==> src/rtl/regfile_pkg.sv <==
// Shared register-file types and default sizing for the decode-stage
// register file and its writeback controller.
package regfile_pkg;

   localparam int unsigned REG_WIDTH_DEFAULT = 32;
   localparam int unsigned NUM_REGS_DEFAULT  = 32;

   // Writeback source selected by the arbiter
   typedef enum logic {
      WB_SRC_ALU = 1'b0,
      WB_SRC_LSU = 1'b1
   } wb_src_e;

   // The source that is favoured after the given one wins a contended grant
   function automatic wb_src_e wb_src_other(input wb_src_e src);
      return (src == WB_SRC_ALU) ? WB_SRC_LSU : WB_SRC_ALU;
   endfunction

endpackage

==> src/rtl/writeback_controller_if.sv <==
// Handshake and register-file write-port bundle for writeback_controller.
// The master side is decode/ALU/LSU plus whatever observes the write port;
// the slave side is the controller itself.
interface writeback_controller_if
   import regfile_pkg::*;
#(
   parameter int unsigned REG_WIDTH  = REG_WIDTH_DEFAULT,
   parameter int unsigned NUM_REGS   = NUM_REGS_DEFAULT,
   parameter int unsigned ADDR_WIDTH = $clog2(NUM_REGS)
) ();

   logic                  issue_valid;
   logic [ADDR_WIDTH-1:0] issue_addr;
   logic                  issue_ready;

   logic                  alu_valid;
   logic [ADDR_WIDTH-1:0] alu_addr;
   logic [REG_WIDTH-1:0]  alu_data;
   logic                  alu_ready;

   logic                  lsu_valid;
   logic [ADDR_WIDTH-1:0] lsu_addr;
   logic [REG_WIDTH-1:0]  lsu_data;
   logic                  lsu_ready;

   logic                  rf_write_enable;
   logic [ADDR_WIDTH-1:0] rf_write_addr;
   logic [REG_WIDTH-1:0]  rf_write_data;

   modport master (
      output issue_valid, issue_addr,
      output alu_valid, alu_addr, alu_data,
      output lsu_valid, lsu_addr, lsu_data,
      input  issue_ready, alu_ready, lsu_ready,
      input  rf_write_enable, rf_write_addr, rf_write_data
   );

   modport slave (
      input  issue_valid, issue_addr,
      input  alu_valid, alu_addr, alu_data,
      input  lsu_valid, lsu_addr, lsu_data,
      output issue_ready, alu_ready, lsu_ready,
      output rf_write_enable, rf_write_addr, rf_write_data
   );

endinterface

==> src/rtl/wb_arbiter.sv <==
// Two-input round-robin arbiter between the ALU and LSU writeback sources.
// Grants are combinational from the valids and a 1-bit pointer; the pointer
// only moves when both sources compete.
module wb_arbiter
   import regfile_pkg::*;
(
   input  logic    clk,
   input  logic    rst,
   input  logic    alu_valid,
   input  logic    lsu_valid,
   output logic    alu_grant,
   output logic    lsu_grant,
   output wb_src_e sel
);

   wb_src_e ptr;
   wb_src_e ptr_next;

   // Pointer register; reset favours the ALU
   always_ff @(posedge clk) begin
      if (rst) begin
         ptr <= WB_SRC_ALU;
      end else begin
         ptr <= ptr_next;
      end
   end

   // Grant selection and pointer advance on contended grants only
   always_comb begin
      alu_grant = 1'b0;
      lsu_grant = 1'b0;
      ptr_next  = ptr;
      if (alu_valid && lsu_valid) begin
         if (ptr == WB_SRC_ALU) begin
            alu_grant = 1'b1;
         end else begin
            lsu_grant = 1'b1;
         end
         ptr_next = wb_src_other(ptr);
      end else begin
         alu_grant = alu_valid;
         lsu_grant = lsu_valid;
      end
      sel = lsu_grant ? WB_SRC_LSU : WB_SRC_ALU;
   end

endmodule

==> src/rtl/writeback_controller.sv <==
// Write-side controller for the decode-stage register file: arbitrates ALU
// and LSU results onto the single write port through one registered stage,
// and tracks which registers still have a result in flight.
module writeback_controller
   import regfile_pkg::*;
#(
   parameter int unsigned REG_WIDTH       = REG_WIDTH_DEFAULT,
   parameter int unsigned NUM_REGS        = NUM_REGS_DEFAULT,
   parameter int unsigned ADDR_WIDTH      = $clog2(NUM_REGS),
   parameter bit          REG_ZERO_GROUND = 1'b0
) (
   input  logic                 clk,
   input  logic                 rst,
   writeback_controller_if.slave wb,
   output logic [NUM_REGS-1:0]  busy,
   output logic                 wb_error
);

   logic                  alu_grant;
   logic                  lsu_grant;
   wb_src_e               sel;

   logic                  accept;
   logic                  wb_zero;
   logic                  wb_commit;
   logic [ADDR_WIDTH-1:0] wb_addr;
   logic [REG_WIDTH-1:0]  wb_data;

   logic                  issue_zero;
   logic                  issue_ok;
   logic                  issue_fire;
   logic [NUM_REGS-1:0]   busy_next;

   logic                  we_q;
   logic [ADDR_WIDTH-1:0] addr_q;
   logic [REG_WIDTH-1:0]  data_q;

   wb_arbiter u_arb (
      .clk       (clk),
      .rst       (rst),
      .alu_valid (wb.alu_valid),
      .lsu_valid (wb.lsu_valid),
      .alu_grant (alu_grant),
      .lsu_grant (lsu_grant),
      .sel       (sel)
   );

   assign wb.alu_ready       = alu_grant;
   assign wb.lsu_ready       = lsu_grant;
   assign wb.issue_ready     = issue_ok;
   assign wb.rf_write_enable = we_q;
   assign wb.rf_write_addr   = addr_q;
   assign wb.rf_write_data   = data_q;

   // Source mux; a grounded register-0 writeback is accepted but never written
   always_comb begin
      accept    = alu_grant | lsu_grant;
      wb_addr   = (sel == WB_SRC_LSU) ? wb.lsu_addr : wb.alu_addr;
      wb_data   = (sel == WB_SRC_LSU) ? wb.lsu_data : wb.alu_data;
      wb_zero   = REG_ZERO_GROUND && (wb_addr == '0);
      wb_commit = accept && !wb_zero;
   end

   // Reservation acceptance: a register whose write lands this cycle is
   // already free, so it can be re-reserved in the same cycle
   always_comb begin
      issue_zero = REG_ZERO_GROUND && (wb.issue_addr == '0);
      issue_ok   = issue_zero || !busy[wb.issue_addr] ||
                   (we_q && (addr_q == wb.issue_addr));
      issue_fire = wb.issue_valid && issue_ok && !issue_zero;
   end

   // Scoreboard next state: clear on landing write, then set wins on overlap
   always_comb begin
      busy_next = busy;
      for (int unsigned i = 0; i < NUM_REGS; i++) begin
         if (we_q && (addr_q == ADDR_WIDTH'(i))) begin
            busy_next[i] = 1'b0;
         end
         if (issue_fire && (wb.issue_addr == ADDR_WIDTH'(i))) begin
            busy_next[i] = 1'b1;
         end
      end
   end

   // Write stage: one-cycle enable pulse; addr/data hold when idle
   always_ff @(posedge clk) begin
      if (rst) begin
         we_q   <= 1'b0;
         addr_q <= '0;
         data_q <= '0;
      end else begin
         we_q <= wb_commit;
         if (wb_commit) begin
            addr_q <= wb_addr;
            data_q <= wb_data;
         end
      end
   end

   // Scoreboard register
   always_ff @(posedge clk) begin
      if (rst) begin
         busy <= '0;
      end else begin
         busy <= busy_next;
      end
   end

   // Sticky flag for a writeback to a register with no reservation
   always_ff @(posedge clk) begin
      if (rst) begin
         wb_error <= 1'b0;
      end else if (wb_commit && !busy[wb_addr]) begin
         wb_error <= 1'b1;
      end
   end

endmodule
==> src/flat_wrapper.sv <==
// flat-port wrapper written by rule: the top's interface ports become plain ports
module writeback_controller_flat import regfile_pkg::*;
#(
   parameter int unsigned REG_WIDTH       = REG_WIDTH_DEFAULT,
   parameter int unsigned NUM_REGS        = NUM_REGS_DEFAULT,
   parameter int unsigned ADDR_WIDTH      = $clog2(NUM_REGS),
   parameter bit          REG_ZERO_GROUND = 1'b0
)
  (clk, rst, busy, wb_error, wb_issue_valid, wb_issue_addr, wb_alu_valid, wb_alu_addr, wb_alu_data, wb_lsu_valid, wb_lsu_addr, wb_lsu_data, wb_issue_ready, wb_alu_ready, wb_lsu_ready, wb_rf_write_enable, wb_rf_write_addr, wb_rf_write_data);
  writeback_controller_if #(.REG_WIDTH(REG_WIDTH), .NUM_REGS(NUM_REGS), .ADDR_WIDTH(ADDR_WIDTH)) wb_i ();
  input  logic clk;
  input  logic rst;
  output logic [NUM_REGS-1:0] busy;
  output logic wb_error;
  input wire logic [$bits(wb_i.issue_valid)-1:0] wb_issue_valid;
  input wire logic [$bits(wb_i.issue_addr)-1:0] wb_issue_addr;
  input wire logic [$bits(wb_i.alu_valid)-1:0] wb_alu_valid;
  input wire logic [$bits(wb_i.alu_addr)-1:0] wb_alu_addr;
  input wire logic [$bits(wb_i.alu_data)-1:0] wb_alu_data;
  input wire logic [$bits(wb_i.lsu_valid)-1:0] wb_lsu_valid;
  input wire logic [$bits(wb_i.lsu_addr)-1:0] wb_lsu_addr;
  input wire logic [$bits(wb_i.lsu_data)-1:0] wb_lsu_data;
  output wire logic [$bits(wb_i.issue_ready)-1:0] wb_issue_ready;
  output wire logic [$bits(wb_i.alu_ready)-1:0] wb_alu_ready;
  output wire logic [$bits(wb_i.lsu_ready)-1:0] wb_lsu_ready;
  output wire logic [$bits(wb_i.rf_write_enable)-1:0] wb_rf_write_enable;
  output wire logic [$bits(wb_i.rf_write_addr)-1:0] wb_rf_write_addr;
  output wire logic [$bits(wb_i.rf_write_data)-1:0] wb_rf_write_data;
  assign wb_i.issue_valid = wb_issue_valid;
  assign wb_i.issue_addr = wb_issue_addr;
  assign wb_i.alu_valid = wb_alu_valid;
  assign wb_i.alu_addr = wb_alu_addr;
  assign wb_i.alu_data = wb_alu_data;
  assign wb_i.lsu_valid = wb_lsu_valid;
  assign wb_i.lsu_addr = wb_lsu_addr;
  assign wb_i.lsu_data = wb_lsu_data;
  assign wb_issue_ready = wb_i.issue_ready;
  assign wb_alu_ready = wb_i.alu_ready;
  assign wb_lsu_ready = wb_i.lsu_ready;
  assign wb_rf_write_enable = wb_i.rf_write_enable;
  assign wb_rf_write_addr = wb_i.rf_write_addr;
  assign wb_rf_write_data = wb_i.rf_write_data;
  writeback_controller #(.REG_WIDTH(REG_WIDTH), .NUM_REGS(NUM_REGS), .ADDR_WIDTH(ADDR_WIDTH), .REG_ZERO_GROUND(REG_ZERO_GROUND)) u_core (.clk(clk), .rst(rst), .wb(wb_i), .busy(busy), .wb_error(wb_error));
endmodule
==> config.mk <==
export PLATFORM = asap7
export DESIGN_NAME = writeback_controller_flat
export DESIGN_NICKNAME = d
export VERILOG_FILES = /design/src/rtl/regfile_pkg.sv /design/src/rtl/writeback_controller_if.sv /design/src/rtl/wb_arbiter.sv /design/src/rtl/writeback_controller.sv /design/src/flat_wrapper.sv
export SDC_FILE = /design/constraint.sdc
export NUM_CORES = 1
export LEC_CHECK = 0
export BUFFER_PORTS_ARGS = -buffer_cell BUFx2_ASAP7_75t_R
export CAP_MARGIN = 25
export CORE_MARGIN = 1
export CORE_UTILIZATION = 30
export CORNER = BC
export CTS_CLUSTER_DIAMETER = 15
export DETAILED_ROUTE_END_ITERATION = 7
export PLACE_DENSITY = 0.63
export SLEW_MARGIN = 20
export SYNTH_ARGS = -nofsm -noshare
export SYNTH_HDL_FRONTEND = slang
export SYNTH_SLANG_ARGS = --single-unit
==> constraint.sdc <==
# times in ps, capacitances in fF
create_clock -name clk -period 660 [get_ports clk]
set_input_delay 99 -clock clk [delete_from_list [all_inputs] [get_ports clk]]
set_output_delay 99 -clock clk [all_outputs]
set_load 1 [all_outputs]
==> asap7_excerpts/config.mk <==
# From asap7/config.mk (excerpt)
# The design's config.mk overrides what is set with ?=.
export DONT_USE_CELLS          = *x1p*_ASAP7* *xp*_ASAP7*
export DONT_USE_CELLS          += SDF* ICG*
export PLACE_DENSITY ?= 0.60
export MIN_ROUTING_LAYER       ?= M2
export MIN_CLK_ROUTING_LAYER   ?= M4
export MAX_ROUTING_LAYER       ?= M7
==> asap7_excerpts/tech.lef <==
# From asap7/lef/asap7_tech_1x_201209.lef (excerpt)
LAYER M1
  TYPE ROUTING ;
  DIRECTION VERTICAL ;
  PITCH 0.036 ;
  WIDTH 0.018 ;
END M1
LAYER M2
  TYPE ROUTING ;
  DIRECTION HORIZONTAL ;
  WIDTH 0.018 ;
  PITCH 0.045 0.036 ;
END M2
LAYER M3
  TYPE ROUTING ;
  DIRECTION VERTICAL ;
  PITCH 0.036 ;
  WIDTH 0.018 ;
END M3
LAYER M4
  TYPE ROUTING ;
  DIRECTION HORIZONTAL ;
  PITCH 0.048 ;
  WIDTH 0.024 ;
END M4
LAYER M5
  TYPE ROUTING ;
  DIRECTION VERTICAL ;
  PITCH 0.048 ;
  WIDTH 0.024 ;
END M5
LAYER M6
  TYPE ROUTING ;
  DIRECTION HORIZONTAL ;
  PITCH 0.064 ;
  WIDTH 0.032 ;
END M6
LAYER M7
  TYPE ROUTING ;
  DIRECTION VERTICAL ;
  PITCH 0.064 ;
  WIDTH 0.032 ;
  TYPE ROUTING ;
  DIRECTION VERTICAL ;
END M7
# From asap7/lef/asap7sc7p5t_28_R_1x_220121a.lef (excerpt)
SITE asap7sc7p5t
  CLASS CORE ;
  SIZE 0.054 BY 0.270 ;
END asap7sc7p5t
==> asap7_excerpts/setRC.tcl <==
# From asap7/setRC.tcl (excerpt)
# kohm/um and fF/um, for estimates until the routed wires are extracted.
set_layer_rc -layer M2 -resistance 4.62311E-02 -capacitance 1.84542E-01
set_layer_rc -layer M3 -resistance 3.63251E-02 -capacitance 1.53955E-01
set_layer_rc -layer M4 -resistance 2.03083E-02 -capacitance 1.89434E-01
set_layer_rc -layer M5 -resistance 1.93005E-02 -capacitance 1.71593E-01
set_layer_rc -layer M6 -resistance 1.18619E-02 -capacitance 1.76146E-01
set_layer_rc -layer M7 -resistance 1.25311E-02 -capacitance 1.47030E-01
set_wire_rc -signal -resistance 3.23151E-02 -capacitance 1.73323E-01
set_wire_rc -clock -resistance 5.13971E-02 -capacitance 1.44549E-01
==> asap7_excerpts/cells.lib <==
/* Excerpt of the cell library that the flow read, with its values unchanged. Cells: for some kinds
   of gate, the type with the most total area after synthesis of the first run. Some cells of the
   worst setup path after synthesis of the first run are included. Some of that path's arcs have
   their delay table, with only the index points near the path's slews and loads. Where several
   tables fit an arc's edges, the slowest sets its delay; tables that set no delay on this path are
   left out. The other tables are samples, cut to their first index points. Units and nominal
   conditions, the same in each file, are given once. Other cells, attributes and tables are
   omitted. */
/* asap7/lib/NLDM/asap7sc7p5t_AO_RVT_FF_nldm_211120.lib.gz */
library (asap7sc7p5t_AO_RVT_FF_nldm_211120) {
  delay_model : table_lookup;
  capacitive_load_unit (1,ff);
  leakage_power_unit : "1pW";
  time_unit : "1ps";
  voltage_unit : "1V";
  nom_temperature : 0;
  nom_voltage : 0.77;
  operating_conditions (PVT_0P77V_0C) {
    process : 1;
    temperature : 0;
    voltage : 0.77;
  }
  cell (AO21x1_ASAP7_75t_R) {
    area : 0.08748;
    leakage_power () {
      value : 82.0151;
    }
    pin (Y) {
      direction : output;
      function : "(A1 * A2) + (B)";
    }
    pin (A1) {
      direction : input;
      capacitance : 0.620008;
    }
    pin (A2) {
      direction : input;
      capacitance : 0.634173;
    }
    pin (B) {
      direction : input;
      capacitance : 0.634463;
    }
  }
}
/* asap7/lib/NLDM/asap7sc7p5t_INVBUF_RVT_FF_nldm_220122.lib.gz */
library (asap7sc7p5t_INVBUF_RVT_FF_nldm_211120) {
  lu_table_template (delay_template_7x7_x1) {
    variable_1 : input_net_transition;
    variable_2 : total_output_net_capacitance;
  }
  cell (BUFx3_ASAP7_75t_R) {
    area : 0.08748;
    pin (Y) {
      direction : output;
      function : "A";
      timing () {
        related_pin : "A";
        timing_sense : positive_unate;
        timing_type : combinational;
        cell_rise (delay_template_7x7_x1) {
          index_1 ("5, 10");
          index_2 ("2.88, 5.76, 11.52");
          values ( \
            "13.2707, 16.1685, 21.4832", \
            "14.7776, 17.6644, 22.9715" \
          );
        }
      }
    }
    pin (A) {
      direction : input;
      capacitance : 0.693513;
    }
  }
  cell (INVx1_ASAP7_75t_R) {
    area : 0.04374;
    pin (Y) {
      direction : output;
      function : "!A";
      timing () {
        related_pin : "A";
        timing_sense : negative_unate;
        timing_type : combinational;
        cell_fall (delay_template_7x7_x1) {
          index_1 ("5, 10, 20");
          index_2 ("0.72, 1.44");
          values ( \
            "4.69356, 6.37879", \
            "5.91043, 7.93671", \
            "7.4414, 10.1602" \
          );
        }
      }
    }
    pin (A) {
      direction : input;
      capacitance : 0.683716;
    }
  }
}
/* asap7/lib/NLDM/asap7sc7p5t_OA_RVT_FF_nldm_211120.lib.gz */
library (asap7sc7p5t_OA_RVT_FF_nldm_211120) {
  lu_table_template (delay_template_7x7_x1) {
    variable_1 : input_net_transition;
    variable_2 : total_output_net_capacitance;
  }
  cell (OA211x2_ASAP7_75t_R) {
    area : 0.11664;
    leakage_power () {
      value : 109.87;
    }
    pin (Y) {
      direction : output;
      function : "(A1 * B * C) + (A2 * B * C)";
    }
    pin (A1) {
      direction : input;
      capacitance : 0.541166;
    }
    pin (A2) {
      direction : input;
      capacitance : 0.570419;
    }
    pin (B) {
      direction : input;
      capacitance : 0.437017;
    }
    pin (C) {
      direction : input;
      capacitance : 0.447261;
    }
  }
  cell (OA21x2_ASAP7_75t_R) {
    area : 0.10206;
    pin (Y) {
      direction : output;
      function : "(A1 * B) + (A2 * B)";
      timing () {
        related_pin : "B";
        timing_sense : positive_unate;
        timing_type : combinational;
        when : "(A1 * !A2)";
        cell_rise (delay_template_7x7_x1) {
          index_1 ("5, 10");
          index_2 ("1.44, 2.88");
          values ( \
            "16.2206, 18.7715", \
            "17.1387, 19.688" \
          );
        }
      }
    }
    pin (A1) {
      direction : input;
      capacitance : 0.618357;
    }
    pin (A2) {
      direction : input;
      capacitance : 0.64849;
    }
    pin (B) {
      direction : input;
      capacitance : 0.636321;
    }
  }
}
/* asap7/lib/NLDM/asap7sc7p5t_SIMPLE_RVT_FF_nldm_211120.lib.gz */
library (asap7sc7p5t_SIMPLE_RVT_FF_nldm_250407) {
  lu_table_template (delay_template_7x7) {
    variable_1 : input_net_transition;
    variable_2 : total_output_net_capacitance;
  }
  cell (AND3x1_ASAP7_75t_R) {
    area : 0.08748;
    cell_leakage_power : 64.4823;
    leakage_power () {
      value : 64.4823;
    }
    pin (Y) {
      direction : output;
      function : "(A * B * C)";
    }
    pin (A) {
      direction : input;
      capacitance : 0.653322;
    }
    pin (B) {
      direction : input;
      capacitance : 0.612447;
    }
    pin (C) {
      direction : input;
      capacitance : 0.645417;
    }
  }
  cell (AND4x1_ASAP7_75t_R) {
    area : 0.10206;
    pin (Y) {
      direction : output;
      function : "(A * B * C * D)";
      timing () {
        related_pin : "A";
        timing_sense : positive_unate;
        timing_type : combinational;
        cell_fall (delay_template_7x7) {
          index_1 ("10, 20");
          index_2 ("0.72, 1.44, 2.88");
          values ( \
            "12.0153, 13.9315, 17.4311", \
            "14.4995, 16.4886, 20.0408" \
          );
        }
      }
    }
    pin (A) {
      direction : input;
      capacitance : 0.65759;
    }
    pin (B) {
      direction : input;
      capacitance : 0.613859;
    }
    pin (C) {
      direction : input;
      capacitance : 0.612111;
    }
    pin (D) {
      direction : input;
      capacitance : 0.630056;
    }
  }
  cell (NAND2x1_ASAP7_75t_R) {
    area : 0.08748;
    cell_leakage_power : 73.0228;
    leakage_power () {
      value : 73.0228;
    }
    pin (Y) {
      direction : output;
      function : "(!A) + (!B)";
    }
    pin (A) {
      direction : input;
      capacitance : 1.07898;
    }
    pin (B) {
      direction : input;
      capacitance : 1.08055;
    }
  }
  cell (XOR2x1_ASAP7_75t_R) {
    area : 0.17496;
    pin (Y) {
      direction : output;
      function : "(A * !B) + (!A * B)";
      timing () {
        related_pin : "A";
        timing_sense : positive_unate;
        timing_type : combinational;
        when : "!B";
        cell_fall (delay_template_7x7) {
          index_1 ("5, 10");
          index_2 ("0.72, 1.44");
          values ( \
            "16.1267, 17.5596", \
            "17.2522, 18.6806" \
          );
        }
      }
    }
    pin (A) {
      direction : input;
      capacitance : 1.70045;
    }
    pin (B) {
      direction : input;
      capacitance : 1.69692;
    }
  }
}
/* asap7/lib/NLDM/asap7sc7p5t_SEQ_RVT_FF_nldm_220123.lib */
library (asap7sc7p5t_SEQ_RVT_FF_nldm_220123) {
  power_lut_template (passive_power_template_7x1) {
    variable_1 : input_transition_time;
  }
  cell (DFFHQNx1_ASAP7_75t_R) {
    area : 0.2916;
    leakage_power () {
      value : 150.698;
    }
    pin (QN) {
      direction : output;
      function : "IQN";
    }
    pin (CLK) {
      direction : input;
      capacitance : 0.52201;
      internal_power () {
        when : "(!D * !QN)";
        fall_power (passive_power_template_7x1) {
          index_1 ("5, 10, 20");
          values ( \
            "0.729938, 0.724046, 0.718802" \
          );
        }
      }
    }
    pin (D) {
      direction : input;
      capacitance : 0.62135;
    }
    ff (IQN,IQNN) {
      clocked_on : "CLK";
      next_state : "!D";
    }
  }
}
Word-level counts from Yosys, hierarchy flattened
Cells that the tools add are included.
- bits in registers: 72
- input port bits: 84
- logic and storage cells: 283
- magnitude comparators: 2
- reduce and logical (&&, ||, !) cells: 105
- multiplexer cells: 75
- equality and inequality tests: 63
- bitwise logic cells: 1
- operator list (kind ; number):
    $eq 5x5->1 const B ; 32
    $eq 5x4->1 const B ; 16
    $mux 1 ; 71
    $logic_and 1x1->1 ; 68
    $reduce_bool 2->1 ; 32
    $eq 5x3->1 const B ; 8
    $mux 32 ; 1
    $eq 5x2->1 const B ; 4
    $lt 5x6->1 const B ; 2
    $bmux 1 s5 ; 2
    $eq 5x1->1 const B ; 2
    $logic_not 5->1 ; 2
    $eq 5x5->1 ; 1
    $mux 5 ; 1
    $logic_not 1->1 ; 2
    $logic_or 1x1->1 ; 1
    $or 1x1->1 ; 1

Depth between registers and ports, before layout
Gate-level depths: netlist of the first run.
- depth after elaboration: 8
- mapped depth: 12
- mapped depth without buffers: 9

Modules after synthesis
From an unflattened synthesis of the first run, not the netlist that was laid out.
- cells, all modules: 568
- area, all modules: 65.581 um^2
- by module, submodules not included (module ; area each (um^2) ; cells an instance ; instances):
    writeback_controller ; 64.604 ; 559 ; 1
    wb_arbiter ; 0.977 ; 9 ; 1

Least setup slack after synthesis of the first run
OpenSTA, ideal clock, no wires.
- kind: input to output
- start point: in wb_issue_addr[0]
- end point: out wb_issue_ready
- setup slack: 301.0 ps
- arrival time: 260.0 ps
- stages: 11
- path buffers: 4
- cells stage by stage: BUFx12f > BUFx12f > XOR2x1 > AND4x1 > OA211x2 > INVx1 > OA21x2 > OA21x2 > BUFx6f > BUFx3 > INVx1
- word-level cells in the longest chain between the ends: 4
- elaborated cells between the ends (all ways): 6
- those cells by class: eq/ne: 1; mux: 2; reduce/logical: 3
- RTL lines (what ; RTL line ; text):
    start: declaration ; flat_wrapper.sv:16 ; input wire logic [$bits(wb_i.issue_addr)-1:0] wb_issue_addr;
    $bmux 1 s5 ; writeback_controller.sv:68 ; issue_ok = issue_zero || !busy[wb.issue_addr] ||
    $mux 1 (implied by the code) ; writeback_controller.sv:68 ;
    $logic_not 1->1 ; writeback_controller.sv:68 ;
    $logic_or 1x1->1 (*) ; writeback_controller.sv:68 ;
    end: declaration ; flat_wrapper.sv:23 ; output wire logic [$bits(wb_i.issue_ready)-1:0] wb_issue_ready;
Mark *: on every way between the ends. The rest lies on a longest branch, timed or not. The select of a mux whose other input is x is not followed.

Worst setup path in the final report of the first run
Ends and elaborated chain as after synthesis.

The excerpt's cells in the synthesized netlist of the first run
- cells by type (cell type ; number ; total area (um^2)):
    DFFHQNx1 ; 72 ; 20.995
    OA211x2 ; 67 ; 7.815
    AO21x1 ; 77 ; 6.736
    NAND2x1 ; 68 ; 5.949
    AND3x1 ; 50 ; 4.374
    INVx1 ; 82 ; 3.587
    OA21x2 ; 14 ; 1.429
    AND4x1 ; 5 ; 0.510
    BUFx3 ; 3 ; 0.262
    XOR2x1 ; 1 ; 0.175
    types not in the excerpt (17) ; 172 ; 17.321
    total ; 611 ; 69.153

Worst setup path after synthesis of the first run, arc by arc
OpenSTA, ideal clock, no wires.
- kind: input to output
- arrival at the input port: 99.0 ps
- arcs (cell type ; timing arc ; edges ; input slew (ps) ; fanout ; output load (fF) ; cell delay (ps) ; arrival at the output (ps)):
    BUFx12f ; A -> Y ; fall -> fall ; 0.0 ; 10 ; 12.33 ; 12.6 ; 111.6
    BUFx12f ; A -> Y ; fall -> fall ; 9.7 ; 10 ; 7.58 ; 14.3 ; 125.9
    XOR2x1 ; A -> Y ; fall -> fall ; 7.4 ; 1 ; 0.66 ; 16.5 ; 142.5
    AND4x1 ; A -> Y ; fall -> fall ; 11.9 ; 1 ; 0.44 ; 11.7 ; 154.2
    OA211x2 ; C -> Y ; fall -> fall ; 5.1 ; 1 ; 0.68 ; 25.6 ; 179.9
    INVx1 ; A -> Y ; fall -> rise ; 9.3 ; 1 ; 0.64 ; 6.2 ; 186.0
    OA21x2 ; B -> Y ; rise -> rise ; 7.0 ; 3 ; 1.84 ; 17.3 ; 203.3
    OA21x2 ; B -> Y ; rise -> rise ; 9.9 ; 1 ; 1.33 ; 16.9 ; 220.2
    BUFx6f ; A -> Y ; rise -> rise ; 8.4 ; 10 ; 6.30 ; 14.2 ; 234.5
    BUFx3 ; A -> Y ; rise -> rise ; 9.7 ; 10 ; 6.10 ; 17.9 ; 252.3
    INVx1 ; A -> Y ; rise -> fall ; 15.3 ; 1 ; 1.00 ; 7.7 ; 260.0
- arrival time: 260.0 ps
- data required time: 561.0 ps
- setup slack: 301.0 ps

==> flow_summary.toml, run 1 <==
[status]
status = "finished clean"

[sta]
finClkSkew_ps = 3.11
timing.final.hold_violations = 0
fin_crit_sh_pct = 64.6
final_max_slew_viol_count = 0
finalSetupTns_ps = 0
max_slew_margin_pct = 38.5
fmax_mhz = 2350
tightest_slew_ps = 197
fin_crit_ps = 426
setup_violations = 0
rsz0062_at_grt = "false"

[floorplanning]
initial_core_util_pct = 30.8
die-area_um2 = 295
fp.dieW_um = 17.2
rows = 55
core_um2 = 225
die_height_um = 17.2
ioPinCount = 158

[synthesis]
ys_ff_latch = 72
syn-cell-area_um2 = 69.2
postSynthAreaPerCell_um2 = 0.113
synth_area_leader_cell = "DFFHQNx1"
synth_most_common_cell = "INVx1"
ys_types = 27
dominantRegCellSynth = "DFFHQNx1"
ys_seq_area_share_pct = 30.4
synthTopCellsByCount = "INVx1, AO21x1, DFFHQNx1"
yosys-top-cells-area = "DFFHQNx1, OA211x2, AO21x1, NAND2x1, AND3x1"
syn_inst = 611
synth_top_area_share_pct = 30.4
ys_warn_count = 1
syn_nets = 695
async_reset_ff_share_pct = 0

[pwr]
finalPower_uw = 464
peakVddDrop_mv = 1.47
p_per_area_mw_per_mm2 = 5610
p_leak_uw = 0.0519

[drt]
via_per_inst = 7.05
first_pass_iters = 4
avgRoutedWirePerCell_um = 2.38
routed_wl_mm = 2.02
drc = 0
antenna_left = 0
vias = 5978
drt_iter0_drc = 149

[min_path]
hp-class = "reg -> reg"

[global_route]
grt-ovfl-total = 0
track_usage_pct = 8.06
grt_pass1_vias = 5400
grt_start_max_net_pins = 65
grt_pass1_wl_mm = 3.02

[cts]
tritoncts = "done"
worstSkewPairLatency_ps = 48
clockBufferDepth = 2
cts_sinks = 72
path_clk_slew_ps = 18
cts_made_buffers = 9
postCtsSetupRepairBufs = 0
htree_num_levels = 3
ctsResizeCount = 0
cts_root_buf = "BUFx4"
holdBufCountCts = 0

[layout]
layout-drive-gt1-share_pct = 38.9
area_delta_synth_final_pct = 19.4
n_antenna_cell = 0
finish.utilization_pct = 36.8
final_cell_area_um2 = 82.6
num-nets-final = 817

[critical_path]
path_cells = "BUFx2 > XOR2x1 > AND4x1 > OA211x2 > INVx1 > OA21x2 > OA21x2 > INVx1 > BUFx2"
cp.arrival_ps = 327
path_buf_inv = 4
cp_slowest_stage_delay_ps = 47
end_kind = "output pin"
cp_slowest_cell = "BUFx2"
worstPathRequired_ps = 561
critPathLaunchType = "input pin"
cp_max_fo = 37
critPathTopFamily = "compound AO/OA/AOI/OAI gates"
critical_path_class = "in -> out"

[place]
io_buffers = 157
dp_hpwl_mm = 1.51
gp_congestion = 0.544
place_area_um2 = 79.9

[job]
drv_cap = 0
## power by group
part | internal, µW | switching [µW]
logic | 56.4 | 56.1
registers | 174 | 8.50
clock network | 106 | 62.4
total | 337 | 127
## worst min-delay path, delay by kind of cell, from the launching register on
kind / cells / cell delay [ps]
flops: 1 / 38
compound gates: 2 / 20
## placed cells by master (no fill, tap or decap), types with 4 or more instances in the layout
master    instances
DFFHQNx1         72
OR3x1            14
OA21x2           14
AND3x1           50
BUFx2           158
AOI21x1          34
BUFx4             9
AND4x1            5
OAI22x1           4
NAND2x1          68
OA211x2          67
OR2x2             5
AND2x2           20
AO21x1           77
INVx1            82
OR4x1            29
NOR2x1            8
## per-layer routing
metal | track usage, % | vias to the layer above | wire length, µm | share of wire, %
M1 | - | 2363 | - | -
M3 | 13.8 | 408 | 846 | 42
M6 | 0 | 0 | 0 | 0
M4 | 3.37 | 78 | 241 | 12
M2 | 19.9 | 3125 | 848 | 42
M5 | 2.56 | 4 | 85 | 4.2
M7 | 0 | - | 0 | 0
## path summary, 6_finish.rpt
check                                       from              end  slack [ps]  cells past startpoint
worst max-delay path            wb_issue_addr[0]   wb_issue_ready         234                      9
worst min-delay path             u_core.busy[10]  u_core.busy[10]          46                      2
worst max register to register  u_core.u_arb.ptr  u_core.wb_error         377                      9
worst min register to register   u_core.busy[10]  u_core.busy[10]          46                      2
## cell type report
| cell class | instances | area (µm²) |
|---|---|---|
| timing repair buffer | 160 | 11.7 |
| fill | 1165 | 142 |
| clock buffer | 15 | 2.57 |
| clock inverter | 1 | 0.0729 |
| multi-input combinational | 408 | 40.4 |
| inverter | 82 | 3.59 |
| sequential | 72 | 21.0 |
| tap | 110 | 3.21 |
## through the flow
stage	std cells	worst slack [ps]	hold WS, ps
after global placement	832	240	45.3
final	848	234	45.6
after CTS	848	241	45.7
after detailed placement	832	238	45.4
after floorplan	611	301	44.2
after global routing	848	229	47.8
## logic make-up after synthesis
logic type / count (synthesis) / synth area share, %
buffers and inverters: 131 / 11.2
AO/OA/AOI/OAI: 202 / 31.0
AND/OR/NAND/NOR: 201 / 26.2
flip-flops: 72 / 30.4
XOR/XNOR: 5 / 1.18
## flip-flops by register name, summed over array words and instances, names as in the netlist
register	cells
u_core.busy	32
u_core.u_arb.ptr	1
u_core.wb.rf_write_addr	5
u_core.wb.rf_write_data	32
u_core.wb.rf_write_enable	1
u_core.wb_error	1
Power figures use the tool's default switching activity.
==> run 2: changes to the inputs <==
--- a/config.mk
+++ b/config.mk
@@ -5,6 +5,7 @@
 export SDC_FILE = /design/constraint.sdc
 export NUM_CORES = 1
 export LEC_CHECK = 0
+export ABC_AREA = 1
 export BUFFER_PORTS_ARGS = -buffer_cell BUFx2_ASAP7_75t_R
 export CAP_MARGIN = 25
 export CORE_MARGIN = 1
@@ -12,7 +13,7 @@
 export CORNER = BC
 export CTS_CLUSTER_DIAMETER = 15
 export DETAILED_ROUTE_END_ITERATION = 7
-export PLACE_DENSITY = 0.63
+export PLACE_DENSITY = 0.65
 export SLEW_MARGIN = 20
 export SYNTH_ARGS = -nofsm -noshare
 export SYNTH_HDL_FRONTEND = slang
==> constraint.sdc (replaced) <==
# times in ps, capacitances in fF
create_clock -name clk -period 380 [get_ports clk]
set_input_delay 57 -clock clk [delete_from_list [all_inputs] [get_ports clk]]
set_output_delay 57 -clock clk [all_outputs]
set_load 1 [all_outputs]
==> run 2 against run 1 <==
  * Flip-flop and latch count did not move
  * Synthesized cell count shrank 2.9%
  * Synthesized area down 0.19%
  * Largest cell class unchanged
  * Design area grew 0.18%
  * Register-to-register slack lost 260 ps
  * Non-clock buffer count increased by 5
  * Utilization increased by 0.065 points
  * Clock power up 18%
  * Cell count down 0.47%
  * Setup slack lost 150 ps
  * Routed wire length up 0.30%
  * Die area fell by 0.16%
==> flow_summary.toml, run 2 <==
[cts]
postCtsSetupRepairBufs = 0
tritoncts = "done"
path_clk_slew_ps = 20
ctsResizeCount = 0
cts_made_buffers = 9
htree_num_levels = 3
holdBufCountCts = 0
worstSkewPairLatency_ps = 47
cts_root_buf = "BUFx4"
clockBufferDepth = 2
cts_sinks = 72

[job]
drv_cap = 0

[synthesis]
synth-compound-area-share_pct = 33.5
postSynthAreaPerCell_um2 = 0.116
ys_types = 28
async_reset_ff_share_pct = 0
synth_comb_area_leader = "compound AO/OA/AOI/OAI gates"
synth_top_area_share_pct = 30.4
synth-adder-area-share_pct = 0
syn_nets = 677
synth_most_common_cell = "INVx1"
ys_ff_latch = 72
syn-cell-area_um2 = 69.0
synth_area_leader_cell = "DFFHQNx1"
yosys-top-cells-area = "DFFHQNx1, AOI21x1, OA21x2, INVx1, NAND2x1"
synthXorXnorAreaFrac_pct = 1.16
synthTopCellsByCount = "INVx1, DFFHQNx1, AOI21x1"
ys_warn_count = 1
ys_seq_area_share_pct = 30.4
synthSimpleGateAreaFrac_pct = 24.3
syn_inst = 593
dominantRegCellSynth = "DFFHQNx1"

[place]
io_buffers = 157
dp_hpwl_mm = 1.51
gp_congestion = 0.553
place_area_um2 = 81.1

[layout]
n_antenna_cell = 0
regArea_um2 = 21.0
finish.utilization_pct = 36.8
final_common_cell = "BUFx2"
area_delta_synth_final_pct = 19.9
most-common-layout-cells = "BUFx2, INVx1, DFFHQNx1"
num-nets-final = 814
multi_input_area_um2 = 40.7
fillCellCount = 1151
layout-drive-gt1-share_pct = 40.5
final_cell_area_um2 = 82.7

[sta]
final_max_slew_viol_count = 0
fmax_mhz = 3420
finalSetupTns_ps = 0
fin_crit_ps = 292
rsz0062_at_grt = "false"
timing.final.hold_violations = 0
finClkSkew_ps = 2.78
setup_violations = 0
max_slew_margin_pct = 60.7
tightest_slew_ps = 126
fin_crit_sh_pct = 77.0

[drt]
vias = 5967
first_pass_iters = 4
antenna_left = 0
avgRoutedWirePerCell_um = 2.40
drt_iter0_drc = 202
wl_m4_um = 170
drc = 0
wl_m3_um = 917
routed_wl_mm = 2.03
wl_m2_um = 775
via_per_inst = 7.07

[global_route]
grt_pass1_vias = 5288
grt-ovfl-total = 0
track_usage_pct = 8.18
grt_pass1_wl_mm = 3.00
grt_start_max_net_pins = 37

[floorplanning]
fp.dieW_um = 17.2
rows = 55
initial_core_util_pct = 30.7
die-area_um2 = 295
die_height_um = 17.2
ioPinCount = 158
core_um2 = 225

[critical_path]
cp_max_fo = 36
path_cells = "NAND2x1 > NAND2x1 > BUFx6f > AND2x2 > BUFx2"
critical_path_class = "reg -> out"
critPathLaunch = "u_core.u_arb.ptr"
cpMostUsedCell = "NAND2x1"
cp.arrival_ps = 235
critPathLaunchType = "flop"
worstPathRequired_ps = 323
cp_slowest_stage_delay_ps = 49
end_kind = "output pin"
rr_startpoint = "u_core.u_arb.ptr"
cp_slowest_cell = "DFFHQNx1"

[pwr]
p_leak_uw = 0.0512
finalPower_uw = 691
peakVddDrop_mv = 1.87
p_per_area_mw_per_mm2 = 8350

[min_path]
hp-start = "wb_lsu_data[3]"
hp-class = "in -> reg"

[status]
status = "finished clean"
-- run 2: cell type report --
cell class              count  area share [%]
repair buffers            165            14.8
flip-flops and latches     72            25.4
clock buffers              11            1.53
multi-input cells         392            49.2
inverters                  90            4.83
clock inverters             4           0.405
well taps                 110            3.88
-- run 2: worst paths after layout --
path | cells after the start | slack (ps) | to
worst min register to register | 3 | 45 | u_core.wb_error
worst min-delay path | 3 | 33 | u_core.wb.rf_write_data[3]
worst max-delay path | 5 | 88 | wb_alu_ready
worst max register to register | 11 | 118 | u_core.wb_error
-- run 2: per-layer routing --
metal | track usage, % | share of wire [%] | vias to the layer above
M6 | 0 | 0 | 2
M4 | 2.58 | 8.4 | 149
M7 | 0 | 0 | -
M5 | 4.44 | 8.0 | 2
M1 | - | - | 2266
M3 | 14.9 | 45 | 403
M2 | 18.4 | 38 | 3145
-- run 2: power by group --
part / switching [µW] / internal (µW) / leakage [µW] / total, µW
Sequential: 8.91 / 303 / 0.0117 / 312
Clock: 111 / 87.1 / 0.00124 / 198
Combinational: 102 / 78.9 / 0.0383 / 181
Total: 222 / 469 / 0.0512 / 691
-- run 2: stage by stage --
step	std cells	hold slack, ps	setup slack [ps]
2_1_floorplan	593	44.4	141
3_3_place_gp	829	45.3	106
3_5_place_dp	829	45.4	106
4_1_cts	844	32.0	91.8
5_1_grt	844	30.2	80.7
6_report	844	33.0	87.6
-- run 2: critical path, delay by kind of cell, from the launching register on --
family	cells	cell delay (ps)
buffers and inverters	2	40
DFF	1	49
and+or+nand+nor	3	85
-- run 2: logic make-up after synthesis --
logic type / Yosys count
XOR/XNOR: 5
AND/OR/NAND/NOR: 178
flip-flops: 72
AO/OA/AOI/OAI: 209
buffers and inverters: 129
==> run 3: changes to the inputs <==
==> constraint.sdc (replaced) <==
# times in ps, capacitances in fF
create_clock -name clk -period 235 [get_ports clk]
set_input_delay 35.25 -clock clk [delete_from_list [all_inputs] [get_ports clk]]
set_output_delay 35.25 -clock clk [all_outputs]
set_load 1 [all_outputs]
==> run 3 against run 2 <==
  * Non-clock buffer count increased by 43
  * Combinational power is 85% higher
  * Via count is 3.3% higher
  * Total power increased by 96%
  * Routed wire length rose by 3.1%
  * Utilization rose by 2.7 points
  * Register-to-register slack worse by 110 ps
  * Clock-buffer cell count rose by 3
  * Sequential share of layout area decreased by 1.7 points
  * Cell count increased by 5.2%
  * Setup slack worse by 84 ps
  * Clock power increased to 2.6 times the previous value
==> flow_summary.toml, run 3 (synthesized netlist as in run 2, its figures left out) <==
[status]
status = "finished clean"

[cts]
cts_root_buf = "BUFx4"
clockBufferDepth = 2
cts_sinks = 72
tritoncts = "done"
worstSkewPairLatency_ps = 49
path_clk_slew_ps = 21
cts_made_buffers = 9
holdBufCountCts = 0
htree_num_levels = 3

[critical_path]
end_kind = "output pin"
critPathLaunch = "u_core.wb.rf_write_addr[0]"
endpoint = "wb_issue_ready"
critical_path_class = "reg -> out"
cp_max_fo = 2
path_cells = "XOR2x2 > AND3x1 > AND4x1 > AOI21x1 > NAND2x1 > BUFx3"
reg2reg_to = "u_core.wb_error"
critPathLaunchType = "flop"
reg2reg_slack_ps = 12
cp_slowest_cell = "DFFHQNx1"
worstPathRequired_ps = 200
cp.arrival_ps = 196
r2r.worst_path.cells = 12
cp_slowest_stage_delay_ps = 43
rr_startpoint = "u_core.u_arb.ptr"

[drt]
avgRoutedWirePerCell_um = 2.35
first_pass_iters = 4
wl_m3_um = 930
drc = 0
vias = 6163
wl_m2_um = 756
routed_wl_mm = 2.09
wl_m4_um = 206
via_per_inst = 6.94
antenna_left = 0
drt_iter0_drc = 78

[sta]
final_max_slew_viol_count = 0
hold-worst-slack_ps = 10.4
rsz0062_at_grt = "true"
finClkSkew_ps = 3.54
setup_violations = 0
timing.final.hold_violations = 0
fin_ws_ps = 3.74
fin_crit_ps = 231
max_slew_margin_pct = 68.5
fin_crit_sh_pct = 98.4
fmax_mhz = 4320
tightest_slew_ps = 101

[floorplanning]
die-area_um2 = 295
initial_core_util_pct = 30.7
die_height_um = 17.2
rows = 55
fp.dieW_um = 17.2
ioPinCount = 158
core_um2 = 225

[place]
io_buffers = 157
pre_cts_ws_ps = -0.262
gp_congestion = 0.564
dp_hpwl_mm = 1.55

[global_route]
track_usage_pct = 8.33
grt_start_max_net_pins = 36
grt_pass1_wl_mm = 3.06
grt_pass1_vias = 5575
grt-ovfl-total = 0

[layout]
num-nets-final = 857
area_delta_synth_final_pct = 28.6
final_common_cell = "BUFx2"
layout-drive-gt1-share_pct = 44.5
n_antenna_cell = 0
most-common-layout-cells = "BUFx2, INVx1, DFFHQNx1"

[pwr]
peakVddDrop_mv = 4.73
p_per_area_mw_per_mm2 = 15300
p_leak_uw = 0.0571

[job]
drv_cap = 0

[min_path]
hp-class = "in -> reg"
whs_path_depth = 3
run 3: cell types whose count changed in the layout (fill, tap and decap cells not counted), sizes merged:
cell,previous run,this run
BUF,176,222
INV,94,92
run 3: final cells by class:
class / instances / area, µm²
clock buffers: 14 / 2.74
clock inverters: 2 / 0.190
fillers: 1166 / 136
inverters: 90 / 4.04
multi-input cells: 392 / 40.8
flip-flops and latches: 72 / 21.0
well taps: 110 / 3.21
repair buffers: 208 / 16.7
run 3: routing by layer:
metal | track usage, % | up-vias
M7 | 0 | -
M6 | 0 | 0
M5 | 5.18 | 2
M4 | 2.19 | 166
M3 | 15.1 | 447
M2 | 18.5 | 3195
M1 | - | 2353
run 3: how the worst min path moves through the flow:
stage | slack (ps) | startpoint | endpoint
after floorplan | 44 | u_core.busy[20] | u_core.busy[20]
after global placement | 45 | u_core.wb_error | u_core.wb_error
after detailed placement | 45 | u_core.wb_error | u_core.wb_error
after CTS | 9 | wb_lsu_data[6] | u_core.wb.rf_write_data[6]
after global routing | 8 | wb_lsu_data[28] | u_core.wb.rf_write_data[28]
final | 10 | wb_lsu_data[31] | u_core.wb.rf_write_data[31]
run 3: repair_timing:
item                       in CTS  in global routing
hold endpoints to repair        0                  0
pin swaps                       3                  2
gates resized for setup        11                  5
setup buffers                   2                 10
cloned                          1                  2
setup endpoints to repair       3                  3
run 3: worst max-delay path, delay by kind of cell, from the launching register on:
kind | cells | cell delay, ps
simple gates | 3 | 52
flops | 1 | 43
xor+xnor | 1 | 27
buf+inv | 1 | 14
compound gates | 1 | 11
run 3: metrics by stage:
step                      total power, µW  instance area [µm²]  util [%]  TNS, ps  std cells
final                                1360                 88.7      39.5        0        888
after CTS                            1350                 87.5      39.0        0        876
after global placement                837                 84.0      37.4        0        858
after detailed placement              837                 84.0      37.4   -0.270        858
after floorplan                       734                 69.0         -        0        593
after global routing                 1390                 88.7      39.5    -4.92        888
run 3: power breakdown:
group	switching (µW)	internal, µW
sequential	10.7	489
combinational	179	156
clock	194	328
